## config.mk

```make
export PLATFORM = ihp-sg13g2
export DESIGN_NAME = div_unit
export DESIGN_NICKNAME = d
export VERILOG_FILES = /design/src/rtl/div_unit_pkg.sv /design/src/rtl/div_step.sv /design/src/rtl/div_unit.sv
export SDC_FILE = /design/constraint.sdc
export NUM_CORES = 1
export LEC_CHECK = 0
export BUFFER_PORTS_ARGS = -buffer_cell sg13g2_buf_2
export CELL_PAD_IN_SITES_DETAIL_PLACEMENT = 1
export CELL_PAD_IN_SITES_GLOBAL_PLACEMENT = 1
export CORE_MARGIN = 20
export CORE_UTILIZATION = 28
export CTS_BUF_LIST = sg13g2_buf_4
export DETAILED_ROUTE_END_ITERATION = 10
export HOLD_SLACK_MARGIN = 0.12
export PLACE_DENSITY = 0.52
export SETUP_SLACK_MARGIN = 0.2
export SYNTH_ARGS = -nofsm -noshare
export SYNTH_HDL_FRONTEND = slang
export SYNTH_SLANG_ARGS = --single-unit
```

## constraint.sdc

```tcl
create_clock -name clk -period 2.8 [get_ports clk]
set_input_delay 0.56 -clock clk [delete_from_list [all_inputs] [get_ports clk]]
set_output_delay 0.56 -clock clk [all_outputs]
set_load 0.01 [all_outputs]
```

## src/rtl/div_unit_pkg.sv

```systemverilog
// Shared types and constants for the iterative DIV/DIVU unit.
package div_unit_pkg;
  localparam int DATA_W     = 32;
  localparam int DIV_CYCLES = 32;
  localparam int CNT_W      = $clog2(DIV_CYCLES);

  typedef logic [DATA_W-1:0] word_t;
  typedef logic              bit_t;

  typedef enum logic [1:0] {
    IDLE = 2'd0,
    DIV  = 2'd1,
    DONE = 2'd2
  } div_state_t;
endpackage

```

## src/rtl/div_step.sv

```systemverilog
// One radix-2 restoring division step on unsigned magnitudes (combinational).
module div_step
  import div_unit_pkg::*;
(
  input  word_t rem,
  input  word_t quo,
  input  word_t dvs,
  output word_t rem_nxt,
  output word_t quo_nxt
);
  logic [DATA_W:0]   trial;
  logic [DATA_W-1:0] diff;
  logic              fits;

  // Partial remainder is always below the divisor, so the trial never exceeds 33 bits.
  assign trial   = {rem, quo[DATA_W-1]};
  assign fits    = trial >= {1'b0, dvs};
  assign diff    = trial[DATA_W-1:0] - dvs;
  assign rem_nxt = fits ? diff : trial[DATA_W-1:0];
  assign quo_nxt = {quo[DATA_W-2:0], fits};
endmodule

```

## src/rtl/div_unit.sv

```systemverilog
// Iterative 32-bit DIV/DIVU unit: accept, 32 restoring steps, one-cycle ready.
// Define DIV_ZERO_FAST_EN to finish divide-by-zero in the cycle after accept.
module div_unit
  import div_unit_pkg::*;
(
  input  logic  clk,
  input  logic  rst,
  input  bit_t  start,
  input  bit_t  signed_div,
  input  word_t dividend,
  input  word_t divisor,
  input  bit_t  flush,
  output word_t result_lo,
  output word_t result_hi,
  output bit_t  ready,
  output bit_t  ex_stall_req
);
  div_state_t       state_q, state_nxt;
  logic [CNT_W-1:0] cnt_q;
  word_t            rem_q, quo_q, dvs_q;
  word_t            rem_nxt, quo_nxt;
  logic             neg_quo_q, neg_rem_q;
  logic             accept, last_step, fast_zero;

  function automatic word_t abs_val(input word_t v, input bit_t sgn);
    logic signed [DATA_W-1:0] sv;
    sv = signed'(v);
    return (sgn && sv < 0) ? word_t'(-sv) : v;
  endfunction

  function automatic word_t neg_if(input word_t v, input bit_t neg);
    logic signed [DATA_W-1:0] sv;
    sv = signed'(v);
    return neg ? word_t'(-sv) : v;
  endfunction

`ifdef DIV_ZERO_FAST_EN
  assign fast_zero = (divisor == '0);
`else
  assign fast_zero = 1'b0;
`endif

  assign accept    = (state_q == IDLE) && start && !flush;
  assign last_step = (cnt_q == CNT_W'(DIV_CYCLES - 1));

  div_step u_step (
    .rem     (rem_q),
    .quo     (quo_q),
    .dvs     (dvs_q),
    .rem_nxt (rem_nxt),
    .quo_nxt (quo_nxt)
  );

  always_ff @(posedge clk) begin
    if (rst) state_q <= IDLE;
    else     state_q <= state_nxt;
  end

  always_comb begin
    state_nxt = state_q;
    unique case (state_q)
      IDLE:    if (accept) state_nxt = fast_zero ? DONE : DIV;
      DIV:     if (last_step) state_nxt = DONE;
      DONE:    state_nxt = IDLE;
      default: state_nxt = IDLE;
    endcase
    if (flush) state_nxt = IDLE;
  end

  always_comb begin
    ready        = 1'b0;
    ex_stall_req = 1'b0;
    if (!rst) begin
      ready        = (state_q == DONE) && !flush;
      ex_stall_req = accept || (state_q == DIV);
    end
  end

  always_ff @(posedge clk) begin
    if (rst)                   cnt_q <= '0;
    else if (accept)           cnt_q <= '0;
    else if (state_q == DIV)   cnt_q <= cnt_q + 1'b1;
  end

  // Operands are captured as magnitudes; sign fixup is applied only on the way out.
  always_ff @(posedge clk) begin
    if (accept) begin
      rem_q     <= '0;
      quo_q     <= abs_val(dividend, signed_div);
      dvs_q     <= abs_val(divisor, signed_div);
      neg_quo_q <= signed_div && (dividend[DATA_W-1] ^ divisor[DATA_W-1]);
      neg_rem_q <= signed_div && dividend[DATA_W-1];
    end else if (state_q == DIV) begin
      rem_q <= rem_nxt;
      quo_q <= quo_nxt;
    end
  end

  always_ff @(posedge clk) begin
    if (rst) begin
      result_lo <= '0;
      result_hi <= '0;
    end else if (!flush) begin
      if (accept && fast_zero) begin
        result_lo <= '1;
        result_hi <= dividend;
      end else if (state_q == DIV && last_step) begin
        result_lo <= neg_if(quo_nxt, neg_quo_q);
        result_hi <= neg_if(rem_nxt, neg_rem_q);
      end
    end
  end
endmodule

```

## ihp-sg13g2_excerpts/config.mk

```make
# From ihp-sg13g2/config.mk (excerpt)
# The design's config.mk overrides what is set with ?=.
export DONT_USE_CELLS += \
sg13g2_lgcp_1 \
sg13g2_sighold \
sg13g2_slgcp_1 \
sg13g2_dfrbp_2
export IO_PLACER_V ?= Metal2
export IO_PLACER_H ?= Metal3
export CORE_MARGIN ?= 17.5
export PLACE_DENSITY ?= 0.65
export MIN_ROUTING_LAYER    ?= Metal2
export MAX_ROUTING_LAYER    ?= Metal5
```

## ihp-sg13g2_excerpts/tech.lef

```lef
# From ihp-sg13g2/lef/sg13g2_tech.lef (excerpt)
LAYER Metal1
  TYPE ROUTING ;
  DIRECTION HORIZONTAL ;
  PITCH 0.42 ;
  WIDTH 0.16 ;
END Metal1
LAYER Metal2
  TYPE ROUTING ;
  DIRECTION VERTICAL ;
  PITCH 0.48 ;
  WIDTH 0.20 ;
END Metal2
LAYER Metal3
  TYPE ROUTING ;
  DIRECTION HORIZONTAL ;
  PITCH 0.42 ;
  WIDTH 0.20 ;
END Metal3
LAYER Metal4
  TYPE ROUTING ;
  DIRECTION VERTICAL ;
  PITCH 0.48 ;
  WIDTH 0.20 ;
END Metal4
LAYER Metal5
  TYPE ROUTING ;
  DIRECTION HORIZONTAL ;
  PITCH 0.42 ;
  WIDTH 0.20 ;
END Metal5
# From ihp-sg13g2/lef/sg13g2_stdcell.lef (excerpt)
SITE CoreSite
  CLASS CORE ;
  SIZE 0.48 BY 3.78 ;
END CoreSite
```

## ihp-sg13g2_excerpts/setRC.tcl

```tcl
# From ihp-sg13g2/setRC.tcl (excerpt)
# kohm/um and pF/um, for estimates until the routed wires are extracted.
set_layer_rc -layer Metal2 -resistance 2.53519E-03 -capacitance 1.69121E-04
set_layer_rc -layer Metal3 -resistance 1.54329E-03 -capacitance 1.82832E-04
set_layer_rc -layer Metal4 -resistance 6.31424E-04 -capacitance 1.66454E-04
set_layer_rc -layer Metal5 -resistance 6.84051E-04 -capacitance 8.57431E-05
set_wire_rc -signal -resistance 2.07259E-03 -capacitance 1.73072E-04
set_wire_rc -clock -resistance 2.48603E-03 -capacitance 1.44812E-04
```

## ihp-sg13g2_excerpts/cells.lib

```liberty
/* An excerpt, not the whole library; the values are those that the flow read. It holds, for a
   selection of cell families, the type with the most total area after synthesis of run 1. It also
   covers part of the worst setup path after layout of run 1. Delay tables are given for some arcs
   of that path. Everything else is left out. */
/* ihp-sg13g2/lib/sg13g2_stdcell_typ_1p20V_25C.lib */
library (sg13g2_stdcell_typ_1p20V_25C) {
  delay_model : table_lookup;
  capacitive_load_unit (1,pf);
  leakage_power_unit : "1pW";
  time_unit : "1ns";
  voltage_unit : "1V";
  nom_temperature : 25;
  nom_voltage : 1.2;
  operating_conditions (sg13g2_stdcell_typ_1p20V_25C) {
    process : 1;
    temperature : 25;
    voltage : 1.2;
  }
  lu_table_template (TIMING_DELAY_7x7ds1) {
    variable_1 : input_net_transition;
    variable_2 : total_output_net_capacitance;
  }
  cell (sg13g2_buf_1) {
    area : 7.2576;
    pin (X) {
      direction : "output";
      function : "A";
      max_capacitance : 0.3;
      timing () {
        related_pin : "A";
        timing_sense : positive_unate;
        timing_type : combinational;
        cell_rise (TIMING_DELAY_7x7ds1) {
          index_1 ("0.0186, 0.0966, 0.174, 0.3294, 0.6408, 1.263, 2.5074");
          index_2 ("0.001, 0.0234, 0.039, 0.0648, 0.108, 0.18, 0.3");
          values ( \
            "0.0497009, 0.115315, 0.158891, 0.230819, 0.350969, 0.551218, 0.884669", \
            "0.0829743, 0.149228, 0.192875, 0.26469, 0.385024, 0.585176, 0.91895", \
            "0.103788, 0.170779, 0.214343, 0.286279, 0.406452, 0.606907, 0.940268", \
            "0.132908, 0.202704, 0.246186, 0.317797, 0.437829, 0.63809, 0.971759", \
            "0.172056, 0.249008, 0.292117, 0.363637, 0.483223, 0.683356, 1.01661", \
            "0.224761, 0.315172, 0.358203, 0.429152, 0.5489, 0.747993, 1.08054", \
            "0.295565, 0.406667, 0.45348, 0.525325, 0.64542, 0.845755, 1.1786" \
          );
        }
      }
    }
    pin (A) {
      direction : "input";
      capacitance : 0.00226339;
    }
  }
  cell (sg13g2_dfrbpq_1) {
    area : 48.9888;
    cell_leakage_power : 510.516;
    pin (Q) {
      direction : "output";
      function : "IQ";
      max_capacitance : 0.3;
    }
    pin (CLK) {
      direction : "input";
      capacitance : 0.00276968;
    }
    pin (D) {
      direction : "input";
      capacitance : 0.00141962;
    }
    pin (RESET_B) {
      direction : "input";
      capacitance : 0.00508666;
    }
    ff (IQ,IQN) {
      clear : "RESET_B'";
      clocked_on : "CLK";
      next_state : "D";
    }
  }
  cell (sg13g2_nand2_1) {
    area : 7.2576;
    cell_leakage_power : 81.2456;
    pin (Y) {
      direction : "output";
      function : "!(A*B)";
      max_capacitance : 0.3;
    }
    pin (A) {
      direction : "input";
      capacitance : 0.00288593;
    }
    pin (B) {
      direction : "input";
      capacitance : 0.00297812;
    }
  }
  cell (sg13g2_nand2b_1) {
    area : 9.072;
    pin (Y) {
      direction : "output";
      function : "!(!A_N*B)";
      max_capacitance : 0.3;
      timing () {
        related_pin : "A_N";
        timing_sense : positive_unate;
        timing_type : combinational;
        cell_fall (TIMING_DELAY_7x7ds1) {
          index_1 ("0.0186, 0.0966, 0.174, 0.3294, 0.6408, 1.263, 2.5074");
          index_2 ("0.001, 0.0234, 0.039, 0.0648, 0.108, 0.18, 0.3");
          values ( \
            "0.0626503, 0.158686, 0.222765, 0.32854, 0.505194, 0.799829, 1.29049", \
            "0.0948581, 0.191487, 0.25572, 0.361616, 0.538731, 0.83314, 1.32399", \
            "0.11484, 0.211766, 0.276001, 0.381948, 0.558875, 0.853438, 1.34449", \
            "0.142651, 0.240671, 0.305152, 0.411212, 0.588038, 0.882696, 1.37386", \
            "0.179495, 0.280579, 0.34457, 0.450354, 0.627321, 0.922105, 1.41301", \
            "0.224471, 0.333789, 0.397423, 0.502937, 0.67897, 0.973889, 1.46451", \
            "0.27708, 0.403655, 0.467955, 0.573956, 0.750569, 1.04411, 1.53455" \
          );
        }
      }
    }
    pin (A_N) {
      direction : "input";
      capacitance : 0.00224218;
    }
    pin (B) {
      direction : "input";
      capacitance : 0.00302537;
    }
  }
  cell (sg13g2_o21ai_1) {
    area : 9.072;
    cell_leakage_power : 126.64;
    pin (Y) {
      direction : "output";
      function : "!((A1+A2)*B1)";
      max_capacitance : 0.3;
    }
    pin (A1) {
      direction : "input";
      capacitance : 0.00337155;
    }
    pin (A2) {
      direction : "input";
      capacitance : 0.0033406;
    }
    pin (B1) {
      direction : "input";
      capacitance : 0.00320963;
    }
  }
  cell (sg13g2_xnor2_1) {
    area : 14.5152;
    cell_leakage_power : 194.767;
    pin (Y) {
      direction : "output";
      function : "!(A^B)";
      max_capacitance : 0.3;
    }
    pin (A) {
      direction : "input";
      capacitance : 0.00562179;
    }
    pin (B) {
      direction : "input";
      capacitance : 0.00508831;
    }
  }
}
```

# Yosys cells after proc, flatten, opt, wreduce, memory -nomap -nowiden

Index checks and enable logic that the tools add are counted.

$add $sub $neg: 6
Order comparisons: 3
Equal/unequal tests: 5
Muxes and demuxes: 12
Bitwise operators: 2
Reduce and logical (&&, ||, !) cells: 16

Operators with widths:

| cell                                                | count |
|---|---|
| 2-to-1 mux 32 bit                                   | 7 |
| negation 32 bit                                     | 4 |
| < comparator 32 x 1 -> 1 bit, second input constant | 2 |
| greater-or-equal comparator 33 x 32 -> 1 bit        | 1 |
| subtractor 32 bit                                   | 1 |
| logical AND 1 bit                                   | 8 |
| adder 5 x 1 -> 5 bit, second input constant         | 1 |
| equality test 5 bit, second input constant          | 1 |
| 2-to-1 mux 2 bit                                    | 2 |
| != test 2 bit, second input constant                | 2 |
| case mux 2 bit (2 select lines)                     | 1 |
| AND reduction 2 bit                                 | 2 |
| OR reduction 2 bit                                  | 2 |
| equality test 2 x 1 -> 1 bit, second input constant | 1 |
| equality test 2 bit, second input constant          | 1 |
| zero test 2 bit                                     | 1 |
| 2-to-1 mux 1 bit                                    | 2 |
| nonzero test 2 bit                                  | 1 |
| zero test 1 bit                                     | 1 |
| logical OR 1 bit                                    | 1 |
| inverter 1 bit                                      | 1 |
| bitwise XOR 1 bit                                   | 1 |

Flip-flop bits (word level): 169
Input bits: 69

# Logic depth before layout (Yosys ltp)

Gate-level depths: netlist of run 1.

Word-level depth: 5
Depth in mapped cells: 23
Gate-level depth less buffers: 14

# Modules after synthesis

A second synthesis of run 1 with hierarchy kept.

Cell total of the unflattened synthesis: 1796
Area, all modules: 24405.3 µm²

By module, submodules not included:

| module   | instances | cells an instance | area each (µm²) | seq. area each (µm²) |
|---|---|---|---|---|
| div_unit | 1         | 1323              | 19439.4         | 8279.1 |
| div_step | 1         | 473               | 4965.9          | 0.0 |

# Worst setup path before layout of run 1

OpenSTA, ideal clock, no wires.

Path kind: in2reg
Start: input port divisor[1]
End: register dvs_q[31]
Library setup time: 0.128 ns
Arrival time: 2.753 ns
Required time: 2.672 ns
Setup slack: -0.081 ns
Stages on the path: 19
Path buffers: 5
Path through: buf_2 > nor4_2 > and4_1 > buf_1 > nand4_1 > or4_1 > nor4_2 > nand4_1 > buf_2 > nor4_2 > nand2b_1 > buf_2 > or4_1 > or2_1 > buf_1 > nor3_1 > nor2b_1 > o21ai_1 > o21ai_1

Cells in the longest elaborated chain, start to end: 3

RTL lines:

| what                         | RTL line       | source |
|---|---|---|
| start, declared              | div_unit.sv:11 | `input word_t divisor,` |
| < comparator 32 x 1 -> 1 bit | div_unit.sv:28 | `return (sgn && sv < 0) ? word_t'(-sv) : v;` |
| logical AND 1 bit            | div_unit.sv:28 |  |
| 2-to-1 mux 32 bit (*)        | div_unit.sv:28 |  |
| end signal, assigned         | div_unit.sv:90 | `dvs_q <= abs_val(divisor, signed_div);` |
| end, declared                | div_unit.sv:20 | `word_t rem_q, quo_q, dvs_q;` |

Every way passes the cells marked *; elsewhere a longest branch is shown, timed or not.
A chain may end at the register's enable or synchronous reset.

# Worst setup path in the final report of run 1

Start: register dvs_q[29]
End: register result_hi[9]

Cells in the longest elaborated chain, start to end: 4

RTL lines:

| what                                             | RTL line        | source |
|---|---|---|
| greater-or-equal comparator 33 x 32 -> 1 bit (*) | div_step.sv:17  | `assign fits = trial >= {1'b0, dvs};` |
| 2-to-1 mux 32 bit (*)                            | div_step.sv:19  | `assign rem_nxt = fits ? diff : trial[DATA_W-1:0];` |
| negation 32 bit                                  | div_unit.sv:34  | `return neg ? word_t'(-sv) : v;` |
| 2-to-1 mux 32 bit (*)                            | div_unit.sv:34  |  |
| end signal, assigned                             | div_unit.sv:106 | `result_hi <= dividend;` |
| end signal, assigned                             | div_unit.sv:109 | `result_hi <= neg_if(rem_nxt, neg_rem_q);` |
| end, declared                                    | div_unit.sv:14  | `output word_t result_hi,` |

Marked as above.

# The excerpt's cells in the synthesized netlist of run 1

Cells by type:

| cell type        | count | area of all instances (µm²) |
|---|---|---|
| dfrbpq_1         | 169   | 8279.1 |
| nand2_1          | 250   | 1814.4 |
| o21ai_1          | 185   | 1678.3 |
| xnor2_1          | 110   | 1596.7 |
| buf_1            | 151   | 1095.9 |
| nand2b_1         | 45    | 408.2 |
| other types (30) | 881   | 9313.0 |
| total            | 1791  | 24185.6 |

# Worst setup path after layout of run 1, arc by arc

Extracted parasitics: loads include the wires, and delays are computed at the effective capacitance, not at the whole load.

Path kind: reg2reg
Clock arrival at the launching flip-flop: 0.4662 ns

Arc by arc:

| cell type        | pins   | edges      | wire delay to the input (ns) | slew at the input (ns) | fanout | load capacitance (pF) | cell delay (ns) | output arrival (ns) |
|---|---|---|---|---|---|---|---|---|
| dfrbpq_2         | CLK->Q | rise->fall | 0.0000                       | 0.0458                 | 3      | 0.0162                | 0.2005          | 0.6667 |
| nand2b_1         | A_N->Y | fall->fall | 0.0003                       | 0.0377                 | 2      | 0.0095                | 0.1070          | 0.7740 |
| o21ai_1          | A2->Y  | fall->rise | 0.0001                       | 0.0683                 | 1      | 0.0036                | 0.0963          | 0.8704 |
| buf_2            | A->X   | rise->rise | 0.0000                       | 0.0779                 | 3      | 0.0237                | 0.1195          | 0.9899 |
| nor3_2           | C->Y   | rise->fall | 0.0005                       | 0.0593                 | 2      | 0.0078                | 0.0430          | 1.0334 |
| a221oi_1         | B2->Y  | fall->rise | 0.0001                       | 0.0492                 | 1      | 0.0064                | 0.1666          | 1.2001 |
| buf_2            | A->X   | rise->rise | 0.0001                       | 0.1457                 | 3      | 0.0206                | 0.1396          | 1.3398 |
| inv_2            | A->Y   | rise->fall | 0.0004                       | 0.0554                 | 2      | 0.0089                | 0.0369          | 1.3770 |
| a221oi_1         | A2->Y  | fall->rise | 0.0001                       | 0.0251                 | 1      | 0.0064                | 0.1690          | 1.5462 |
| buf_2            | A->X   | rise->rise | 0.0001                       | 0.1458                 | 2      | 0.0146                | 0.1302          | 1.6765 |
| buf_8            | A->X   | rise->rise | 0.0002                       | 0.0444                 | 5      | 0.0617                | 0.0910          | 1.7677 |
| buf_16           | A->X   | rise->rise | 0.0030                       | 0.0436                 | 4      | 0.0213                | 0.0721          | 1.8428 |
| [... 3 more ...] | n/a    | n/a        | n/a                          | n/a                    | n/a    | n/a                   | n/a             | n/a |
| buf_1            | A->X   | rise->rise | 0.0000                       | 0.0346                 | 1      | 0.0041                | 0.0656          | 2.2266 |
| buf_1            | A->X   | rise->rise | 0.0000                       | 0.0269                 | 1      | 0.0067                | 0.0699          | 2.2965 |
| buf_1            | A->X   | rise->rise | 0.0001                       | 0.0363                 | 1      | 0.0070                | 0.0747          | 2.3713 |
| buf_1            | A->X   | rise->rise | 0.0001                       | 0.0377                 | 1      | 0.0067                | 0.0746          | 2.4460 |
| buf_1            | A->X   | rise->rise | 0.0001                       | 0.0368                 | 1      | 0.0105                | 0.0853          | 2.5313 |
| buf_1            | A->X   | rise->rise | 0.0002                       | 0.0514                 | 1      | 0.0055                | 0.0769          | 2.6084 |
| buf_2            | A->X   | rise->rise | 0.0001                       | 0.0326                 | 2      | 0.0101                | 0.0767          | 2.6852 |
| nand4_1          | B->Y   | rise->fall | 0.0001                       | 0.0320                 | 2      | 0.0083                | 0.1342          | 2.8196 |
| o21ai_1          | A1->Y  | fall->rise | 0.0000                       | 0.1391                 | 1      | 0.0058                | 0.1407          | 2.9602 |
| xor2_1           | B->X   | rise->rise | 0.0000                       | 0.1103                 | 1      | 0.0108                | 0.1670          | 3.1273 |
| nand2_1          | B->Y   | rise->fall | 0.0002                       | 0.1223                 | 1      | 0.0045                | 0.0819          | 3.2094 |
| a21oi_1          | A2->Y  | fall->rise | 0.0000                       | 0.0598                 | 1      | 0.0025                | 0.0789          | 3.2884 |

Arrival time: 3.2884 ns
Required time: 3.1441 ns
Setup slack: -0.1443 ns

==> reports/qor.yml, run 1 <==
sta:
  final_hold_viol_count: 0
  fin_crit_sh: 1.05
  drv_fanout: 1
  holdWs_ns: 0.275
  maxSlewHeadroom: 0.870
  tns_ns: -0.901
  fmax_mhz: 340
  rsz0062_at_grt: "yes"
  worst_slack_ns: -0.144
  setup_viol_count_final: 22
  clock_skew_ns: 0.0148
  max_slew.worst_pin.slew_ns: 0.325
  final-max-slew-violation-count: 0
  fin_crit_ns: 2.94
synth:
  syn_area_sq_um: 24200
  synth_top_area_frac: 0.342
  synth-warning-count: 1
  yosysUniqueCellTypes: 36
  netlist_top_cells_area: "dfrbpq_1 34%, nand2_1 7.5%, o21ai_1 6.9%"
  synth_top_cell_by_area: "dfrbpq_1"
  netlist_instances: 1791
  synth-seq-cells: 169
  synth.avg_cell_area_sq_um: 13.5
  ys_seq_area_frac: 0.342
pwr:
  power_density_nw_per_um2: 209
  power.total_mw: 6.33
  leakagePower_nw: 3330
  max-vdd-ir-drop_uv: 4390
floorplanning:
  start_util: 0.283
  fp.dieH_um: 334
  fp.dieW_um: 334
  die_area_sq_um: 111000
  coreArea_sq_um: 85400
  tap_cells: 0
  rows: 77
  boundaryPins: 135
critical_path:
  path_max_fanout: 5
  r2r_slack_ns: -0.14
  cp-start-kind: "register"
  end_kind: "register"
  worst_ep_required_time_ns: 3.14
  worstSetupPathType: "register to register"
  worstPathArrival_ns: 3.29
routing:
  routed_wl_um: 65800
  detail-route-antenna-nets: 0
  dr.pass1.iters: 5
  drt_first_iter_violations: 477
  via_per_inst: 5.49
  route.detailed.drc: 0
  vias: 13500
  post_drt_wl_per_cell_um: 26.7
grt:
  track_usage: 0.0770
  grt_pass1_vias: 14500
  grt_pass1_wl_um: 99900
  antenna_found_initial: 0
  grt_max_degree: 17
  grt_overflow: 0
placed_design:
  finalWeightedCongestion: 0.490
  dpl_worst_slack_ns: -0.332
  hpwl_um: 53700
  dpl_cell_area_sq_um: 28100
  dp_cells: 2330
  port_buffers: 134
cells_and_area:
  layout_commonest_cell: "buf_1"
  area_growth_pct: 25.4
  final_cell_count_no_fill: 2466
  drive_gt1_frac: 0.156
  layout_common_cells: "457 x buf_1, 237 x nand2_1, 186 x buf_2"
  antenna_cells: 0
  nNetsFinal: 2528
  stdcell_area_sq_um: 30300
  final_util: 0.355
status:
  status: "finished with violations"
  violations: "max-fanout violations, negative setup slack"
clocking:
  cts_made_buffers: 49
  cts_num_sinks: 169
  hold_buffers: 0
  htree_num_levels: 5
  clk_pin_slew_worst_paths_ns: 0.05
  cts_tree: "built"
  cts_max_path_buffers: 3
  cts-root-buf: "buf_4"
  clkLatencyLatePin_ns: 0.48
flow_run:
  max-cap-violations: 0
hold_path:
  hp-class: "primary input to register"
[worst max-delay path, stage by stage, from the launching register on]
cell,delay (ns)
dfrbpq_2,0.20
nand2b_1,0.11
o21ai_1,0.10
buf_2,0.12
nor3_2,0.04
a221oi_1,0.17
buf_2,0.14
inv_2,0.04
a221oi_1,0.17
buf_2,0.13
buf_8,0.09
buf_16,0.07
a21oi_2,0.06
nor4_2,0.15
buf_1,0.11
buf_1,0.07
buf_1,0.07
buf_1,0.07
buf_1,0.07
buf_1,0.09
buf_1,0.08
buf_2,0.08
nand4_1,0.13
o21ai_1,0.14
xor2_1,0.17
nand2_1,0.08
a21oi_1,0.08
[final timing paths]
check                  endpoint          start  cells after the start
setup / recovery   result_hi[9]      dvs_q[29]                     26
hold / removal    result_hi[10]            rst                      2
setup reg to reg   result_hi[9]      dvs_q[29]                     26
hold reg to reg   result_lo[20]  result_lo[20]                      2
[synth_stat cells]
library cell and count:
nand2_1 250, o21ai_1 185, dfrbpq_1 169, buf_1 151, a21oi_1 123, xnor2_1 110
nor2_1 105, nand3_1 76, inv_1 68, xor2_1 56, buf_2 48, nor3_1 46
nand2b_1 45, mux2_1 40, nor2b_1 37, or2_1 29, nand4_1 28, a221oi_1 27
and2_1 22, and3_1 20, buf_4 20, nor4_1 19, or3_1 16, nand3b_1 15
or4_1 15, a21o_1 14, and4_1 12, buf_8 11, a22oi_1 9, nor4_2 9
a21oi_2 5, nor2b_2 4, nor3_2 3, nor2_2 2, mux2_2 1, tiehi 1
[power by group]
group	internal [mW]	switching (mW)	total, mW
clock	0.652	0.688	1.34
sequential	3.47	0.130	3.60
combinational	0.640	0.740	1.38
total	4.77	1.56	6.33
[registers in the layout, indices dropped and copies added (netlist names)]
| name | count |
|---|---|
| cnt_q | 5 |
| dvs_q | 32 |
| neg_quo_q | 1 |
| neg_rem_q | 1 |
| quo_q | 32 |
| rem_q | 32 |
| result_hi | 32 |
| result_lo | 32 |
| state_q | 2 |
[cells by family after synthesis]
family,Yosys count,synth area share
other,1,0.000300
xor gates and xnor gates,166,0.0996
buffers and inverters,298,0.101
and+or+nand+nor,753,0.279
DFF,169,0.342
muxes,41,0.0308
AOI/OAI and AO/OA,363,0.146
[metal layers]
metal,global-route usage,vias up,wire length (um)
Metal1,-,7292,-
Metal2,0.193,6092,36900
Metal3,0.122,144,27900
Metal4,0.000950,0,1000
Metal5,0,-,0
[repair_timing]
action                                 in CTS  in global routing
setup endpoints to repair                  44                 55
endpoints found under the hold margin       0                  0
pin swaps                                  72                 81
gates resized for setup                    66                 93
setup buffers                              40                 38
cloned                                      0                  0
[cell type report]
cell class / instances / area (sq um)
tie cells: 169 / 1230
repair buffers: 679 / 5840
clock inverters: 9 / 49.0
clock buffers: 49 / 711
inverters: 68 / 372
fillers: 6475 / 55000
flip-flops and latches: 169 / 8300
multi-input cells: 1323 / 13800
No activity file was read; power rests on OpenSTA's default activity.
==> inputs of run 2 (changes only) <==
Settings changed: CAP_MARGIN set to 10, SYNTH_HIERARCHICAL set to 1.
Clock period 2.8 ns to 2.65 ns, I/O delays scaled along.
==> run 2 against run 1 <==
Effect of this change:
- the flow still finishes with violations (max-fanout violations, negative setup slack)
- sequential share of layout area decreased by 0.45 points
- sequential power up 6.4%
- setup slack lost 0.38 ns
- fmax down 7.3%
- critical path depth decreased by 3
- critical path type unchanged
- largest power group unchanged
==> reports/qor.yml, run 2 <==
routing:
  post_drt_wl_per_cell_um: 29.9
  vias: 14200
  wl_metal2_um: 35100
  detail-route-antenna-nets: 0
  dr_wl_metal3_um: 37500
  routed_wl_um: 73100
  routed-wl-metal4_um: 485
  route.detailed.drc: 0
  drt_first_iter_violations: 512
  dr.pass1.iters: 4
  via_per_inst: 5.83
synth:
  synth_top_cell_by_area: "dfrbpq_1"
  synth-warning-count: 4
  synth.avg_cell_area_sq_um: 13.6
  yosysUniqueCellTypes: 38
  yosysMostFrequentCell: "nand2_1"
  syn_area_sq_um: 24400
  synth_top_flop_cell: "dfrbpq_1"
  synth-seq-cells: 169
  yosys-top-cells-count: "197 x nand2_1, 169 x dfrbpq_1, 154 x buf_1"
  synth_top_area_frac: 0.339
  netlist_instances: 1796
  ys_seq_area_frac: 0.339
  netlist_top_cells_area: "dfrbpq_1 34%, nand2_1 5.9%, xnor2_1 4.9%"
grt:
  antenna_found_initial: 0
  grt_pass1_wl_um: 110000
  grt_max_degree: 17
  grt_pass1_vias: 15400
  track_usage: 0.0842
  grt_overflow: 0
sta:
  fin_crit_ns: 3.18
  final_hold_viol_count: 0
  fin_crit_sh: 1.20
  fmax_mhz: 315
  drv_fanout: 1
  holdWs_ns: 0.294
  final-max-slew-violation-count: 0
  max_slew.worst_pin.slew_ns: 0.620
  maxSlewHeadroom: 0.753
  setup_viol_count_final: 65
  rsz0062_at_grt: "yes"
  worst_slack_ns: -0.525
  clock_skew_ns: 0.0235
status:
  status: "finished with violations"
  violations: "max-fanout violations, negative setup slack"
floorplanning:
  fp.dieH_um: 335
  fp.dieW_um: 335
  rows: 77
  coreArea_sq_um: 85800
  start_util: 0.285
  die_area_sq_um: 112000
  tap_cells: 0
  boundaryPins: 135
placed_design:
  dpl_worst_slack_ns: -0.529
  port_buffers: 134
  dp_cells: 2316
  finalWeightedCongestion: 0.502
  hpwl_um: 60300
pwr:
  power_density_nw_per_um2: 215
  power.total_mw: 6.62
  max-vdd-ir-drop_uv: 4490
  leakagePower_nw: 3350
cells_and_area:
  area_growth_pct: 26.2
  layout_common_cells: "366 x buf_1, 206 x buf_2, 175 x nand2_1"
  antenna_cells: 0
  final_cell_count_no_fill: 2441
  nNetsFinal: 2503
  drive_gt1_frac: 0.181
  layout_commonest_cell: "buf_1"
critical_path:
  cp-start-kind: "register"
  path_max_fanout: 8
  end_kind: "register"
  worst_ep_required_time_ns: 2.99
  max_stage_delay_ns: 0.20
  slowest_stage: "and4_2"
  worstPathArrival_ns: 3.52
  worstSetupPathType: "register to register"
  crit_chain: "xor2_1 -> nor4_2 -> buf_2 -> nand3_1 -> a221oi_1 -> or4_1 -> o21ai_1 -> buf_1 -> nand4_1 -> and4_2 -> a21o_2 -> buf_8 -> buf_1 -> nand3_1 -> xnor2_1 -> nor4_2 -> buf_2 -> nand4_1 -> buf_1 -> buf_2 -> nor3_2 -> mux2_1 -> a21o_1"
clocking:
  cts-root-buf: "buf_4"
  hold_buffers: 0
  cts_num_sinks: 169
  clkLatencyLatePin_ns: 0.45
  cts_tree: "built"
  clk_pin_slew_worst_paths_ns: 0.06
  cts_max_path_buffers: 3
  cts_made_buffers: 49
  htree_num_levels: 5
flow_run:
  max-cap-violations: 0
hold_path:
  hp-class: "primary input to register"
-- run 2: changes by cell type in the layout (fill, tap and decap cells not counted), moves of 27 or more --
cell     before  now
xnor2_1     110   83
nand2_1     237  175
o21ai_1     185  128
nor4_1       13   41
nor3_1       39   75
nand4_1      28   58
buf_1       457  366
-- run 2: path summary, 6_finish.rpt --
path / start / to / slack, ns / depth (start not counted)
worst max-delay path: rem_q[7] / result_hi[29] / -0.53 / 23
worst min-delay path: rst / cnt_q[2] / 0.29 / 2
worst max register to register: rem_q[7] / result_hi[29] / -0.53 / 23
worst min register to register: result_lo[0] / result_lo[0] / 0.31 / 2
-- run 2: kinds of logic after synthesis --
logic type	Yosys count	share of synthesized area
AOI/OAI and AO/OA	310	0.125
DFF	169	0.339
muxes	40	0.0297
buffers and inverters	249	0.0844
other	1	0.000297
and+or+nand+nor	897	0.344
xor gates and xnor gates	130	0.0773
-- run 2: timing repair --
item,4_1_cts,5_1_grt
gates resized for setup,98,85
pin swaps,58,74
setup endpoints to repair,86,97
gates cloned,0,0
setup buffers,33,34
-- run 2: report_power, final --
group	switching [mW]	total (mW)	internal (mW)
clock network	0.719	1.41	0.689
logic	0.796	1.38	0.583
registers	0.171	3.83	3.66
total	1.69	6.62	4.93
-- run 2: final cells by class --
class                           instances  area, sq um
Clock buffer                           49          711
Tie cell                              169         1230
Clock inverter                          9         49.0
Multi-Input combinational cell       1377        14800
Sequential cell                       169         8290
Timing Repair Buffer                  612         5420
Fill cell                            6436        55000
Inverter                               56          307
-- run 2: critical path, delay by kind of cell, from the launching register on --
family / cells / cell delay [ns]
AOI/OAI and AO/OA: 4 / 0.54
DFF: 1 / 0.19
buffers and inverters: 7 / 0.72
xor gates and xnor gates: 2 / 0.29
muxes: 1 / 0.18
and+or+nand+nor: 9 / 1.16
-- run 2: per-stage QoR --
| stage | instance area [sq um] | setup TNS [ns] | util |
|---|---|---|---|
| after floorplan | 25800 | -2.81 | - |
| after global placement | 28400 | -8.57 | 0.332 |
| after detailed placement | 28400 | -13.04 | 0.332 |
| after CTS | 30100 | -11.97 | 0.351 |
| after global routing | 30800 | -35.44 | 0.359 |
| final | 30800 | -20.18 | 0.359 |
-- run 2: per-layer routing --
layer / track usage / part of all wire / vias to the layer above
Metal5: 0 / 0 / -
Metal4: 0 / 0.0066 / 0
Metal1: - / - / 7491
Metal3: 0.158 / 0.51 / 99
Metal2: 0.180 / 0.48 / 6634
==> inputs of run 3 (changes only) <==
Settings changed: PLACE_DENSITY 0.52 to 0.5.
Clock period 2.65 ns to 3.4 ns, I/O delays scaled along.
==> run 3 against run 2 <==
Effect of this change:
- the flow finishes with violations (max-fanout violations)
- highest routed layer is now Metal5
- fmax increased by 1.2%
- critical path type unchanged
- critical path depth decreased by 2
- combinational power decreased by 33%
==> reports/qor.yml, run 3 (same netlist as run 2, synthesis figures left out) <==
sta:
  drv_fanout: 1
  holdWs_ns: 0.302
  fin_crit_ns: 3.14
  worst_slack_ns: 0.261
  final_hold_viol_count: 0
  clock_skew_ns: 0.0200
  fmax_mhz: 319
  fin_crit_sh: 0.923
  final-max-slew-violation-count: 0
  maxSlewHeadroom: 0.769
  max_slew.worst_pin.slew_ns: 0.578
  rsz0062_at_grt: "yes"
  setup_viol_count_final: 0
cells_and_area:
  layout_common_cells: "248 x buf_1, 194 x nand2_1, 169 x tiehi"
  antenna_cells: 0
  final_util: 0.332
  area_growth_pct: 16.5
  layout_commonest_cell: "buf_1"
  nNetsFinal: 2311
  drive_gt1_frac: 0.135
clocking:
  htree_num_levels: 5
  clk_pin_slew_worst_paths_ns: 0.05
  cts_num_sinks: 169
  clkLatencyLatePin_ns: 0.45
  cts-root-buf: "buf_4"
  cts_max_path_buffers: 3
  cts_tree: "built"
  cts_made_buffers: 49
grt:
  use_metal4: 0
  track_usage: 0.0801
  use_metal3: 0.154
  grt_overflow: 0
  grt_max_degree: 17
  antenna_found_initial: 0
  grt_pass1_wl_um: 104000
  grt_pass1_vias: 14600
  grt_use_metal2: 0.167
  grt_busiest_layer: "Metal2"
hold_path:
  min_to: "result_lo[7]"
  hp-class: "register to register"
  holdPathStages: 2
  min_from: "result_lo[7]"
pwr:
  seq_power_share: 0.600
  p_comb_frac: 0.185
  p_clk_frac: 0.215
  max-vdd-ir-drop_uv: 2170
  leakagePower_nw: 3480
  p_sw_mw: 1.24
  switching_share: 0.248
  intPower_mw: 3.76
  power_density_nw_per_um2: 176
critical_path:
  worst_ep_required_time_ns: 3.71
  crit_chain: "xor2_1 -> nor4_2 -> buf_1 -> nand4_1 -> a21oi_1 -> or4_1 -> o21ai_1 -> buf_2 -> nand4_1 -> and4_2 -> a21o_2 -> buf_1 -> nand3_1 -> xnor2_1 -> nor4_2 -> buf_2 -> nand4_1 -> buf_1 -> nor4_2 -> mux2_1 -> nor3_2"
  slowest_stage: "nor4_2"
  cp-start-kind: "register"
  reg2reg_to: "result_hi[30]"
  path_max_fanout: 5
  r2r_slack_ns: 0.26
  worstPathArrival_ns: 3.45
  worstSetupPathType: "register to register"
  end_kind: "register"
  r2r_start: "dvs_q[8]"
  max_stage_delay_ns: 0.23
  r2r_cells: 21
placed_design:
  finalWeightedCongestion: 0.504
  port_buffers: 134
  hpwl_um: 58000
  dpl_worst_slack_ns: -0.0717
routing:
  route.detailed.drc: 0
  wl_metal2_um: 32700
  routed-wl-metal4_um: 493
  post_drt_wl_per_cell_um: 31.0
  detail-route-antenna-nets: 0
  routed_wl_um: 69800
  drt_first_iter_violations: 518
  via_per_inst: 5.98
  vias: 13500
  dr.pass1.iters: 5
  dr_wl_metal3_um: 36600
floorplanning:
  die_area_sq_um: 112000
  coreArea_sq_um: 85800
  rows: 77
  boundaryPins: 135
  fp.dieH_um: 335
  start_util: 0.285
  tap_cells: 0
  fp.dieW_um: 335
flow_run:
  max-cap-violations: 0
status:
  violations: "max-fanout violations"
  status: "finished with violations"
==> run 3: changes by cell type in the layout (fill, tap and decap cells not counted), moves of 7 or more <==
cell	change
buf_4	-7
a21oi_2	-26
buf_8	-20
buf_2	-44
nor4_2	-7
buf_1	-118
a21oi_1	+26
nor3_1	+13
nand2_2	-19
nand2_1	+19
nor3_2	-13
nor4_1	+7
==> run 3: final cells by class <==
cell class / count / area, sq um
Sequential cell: 169 / 8300
Clock buffer: 49 / 711
Multi-Input combinational cell: 1377 / 14400
Tie cell: 169 / 1230
Clock inverter: 9 / 49.0
Inverter: 56 / 307
Timing Repair Buffer: 420 / 3450
Fill cell: 6459 / 57300
==> run 3: power groups by stage <==
stage               registers (mW)  logic, mW  clock network [mW]
floorplan                     2.93      0.677                   0
detailed placement            3.04      0.878                   0
global placement              3.04      0.871                   0
finish                        3.01      0.926                1.08
global route                  3.03       1.04                1.21
CTS                           3.01      0.890                1.11
==> run 3: how the worst max path moves through the flow <==
stage,from,depth (start not counted),slack (ns),end
6_report,dvs_q[8],21,0.26,result_hi[30]
5_1_grt,dvs_q[8],21,-0.004,result_hi[25]
4_1_cts,quo_q[31],19,0.20,result_lo[14]
3_5_place_dp,dvs_q[11],19,-0.07,result_lo[14]
3_3_place_gp,dvs_q[12],19,-0.07,result_lo[14]
2_1_floorplan,rem_q[10],22,0.29,result_hi[25]
==> run 3: critical path, delay by kind of cell, from the launching register on <==
| family | cells | cell delay [ns] |
|---|---|---|
| flops | 1 | 0.20 |
| compound gates | 3 | 0.33 |
| xor+xnor | 2 | 0.31 |
| simple gates | 10 | 1.37 |
| buf+inv | 5 | 0.58 |
| mux | 1 | 0.20 |
==> run 3: metal layers <==
| metal | share of wire | vias up |
|---|---|---|
| Metal2 | 0.47 | 6241 |
| Metal3 | 0.52 | 106 |
| Metal1 | - | 7101 |
| Metal4 | 0.0071 | 8 |
| Metal5 | 0.00063 | - |
==> run 3: stage by stage <==
stage / instances / TNS (ns) / instance area [sq um] / power (mW)
floorplan: 1964 / 0 / 25600 / 3.61
finish: 2249 / 0 / 28400 / 5.01
global placement: 2132 / -0.0847 / 26800 / 3.91
CTS: 2201 / 0 / 27700 / 5.01
detailed placement: 2132 / -0.149 / 26800 / 3.92
global route: 2249 / -0.00727 / 28400 / 5.27
==> run 3: timing repair <==
action / 4_1_cts / 5_1_grt
endpoints found under the setup margin: 35 / 49
pin swaps: 8 / 56
hold buffers: 0 / 0
setup buffers: 11 / 48
gates resized for setup: 7 / 81
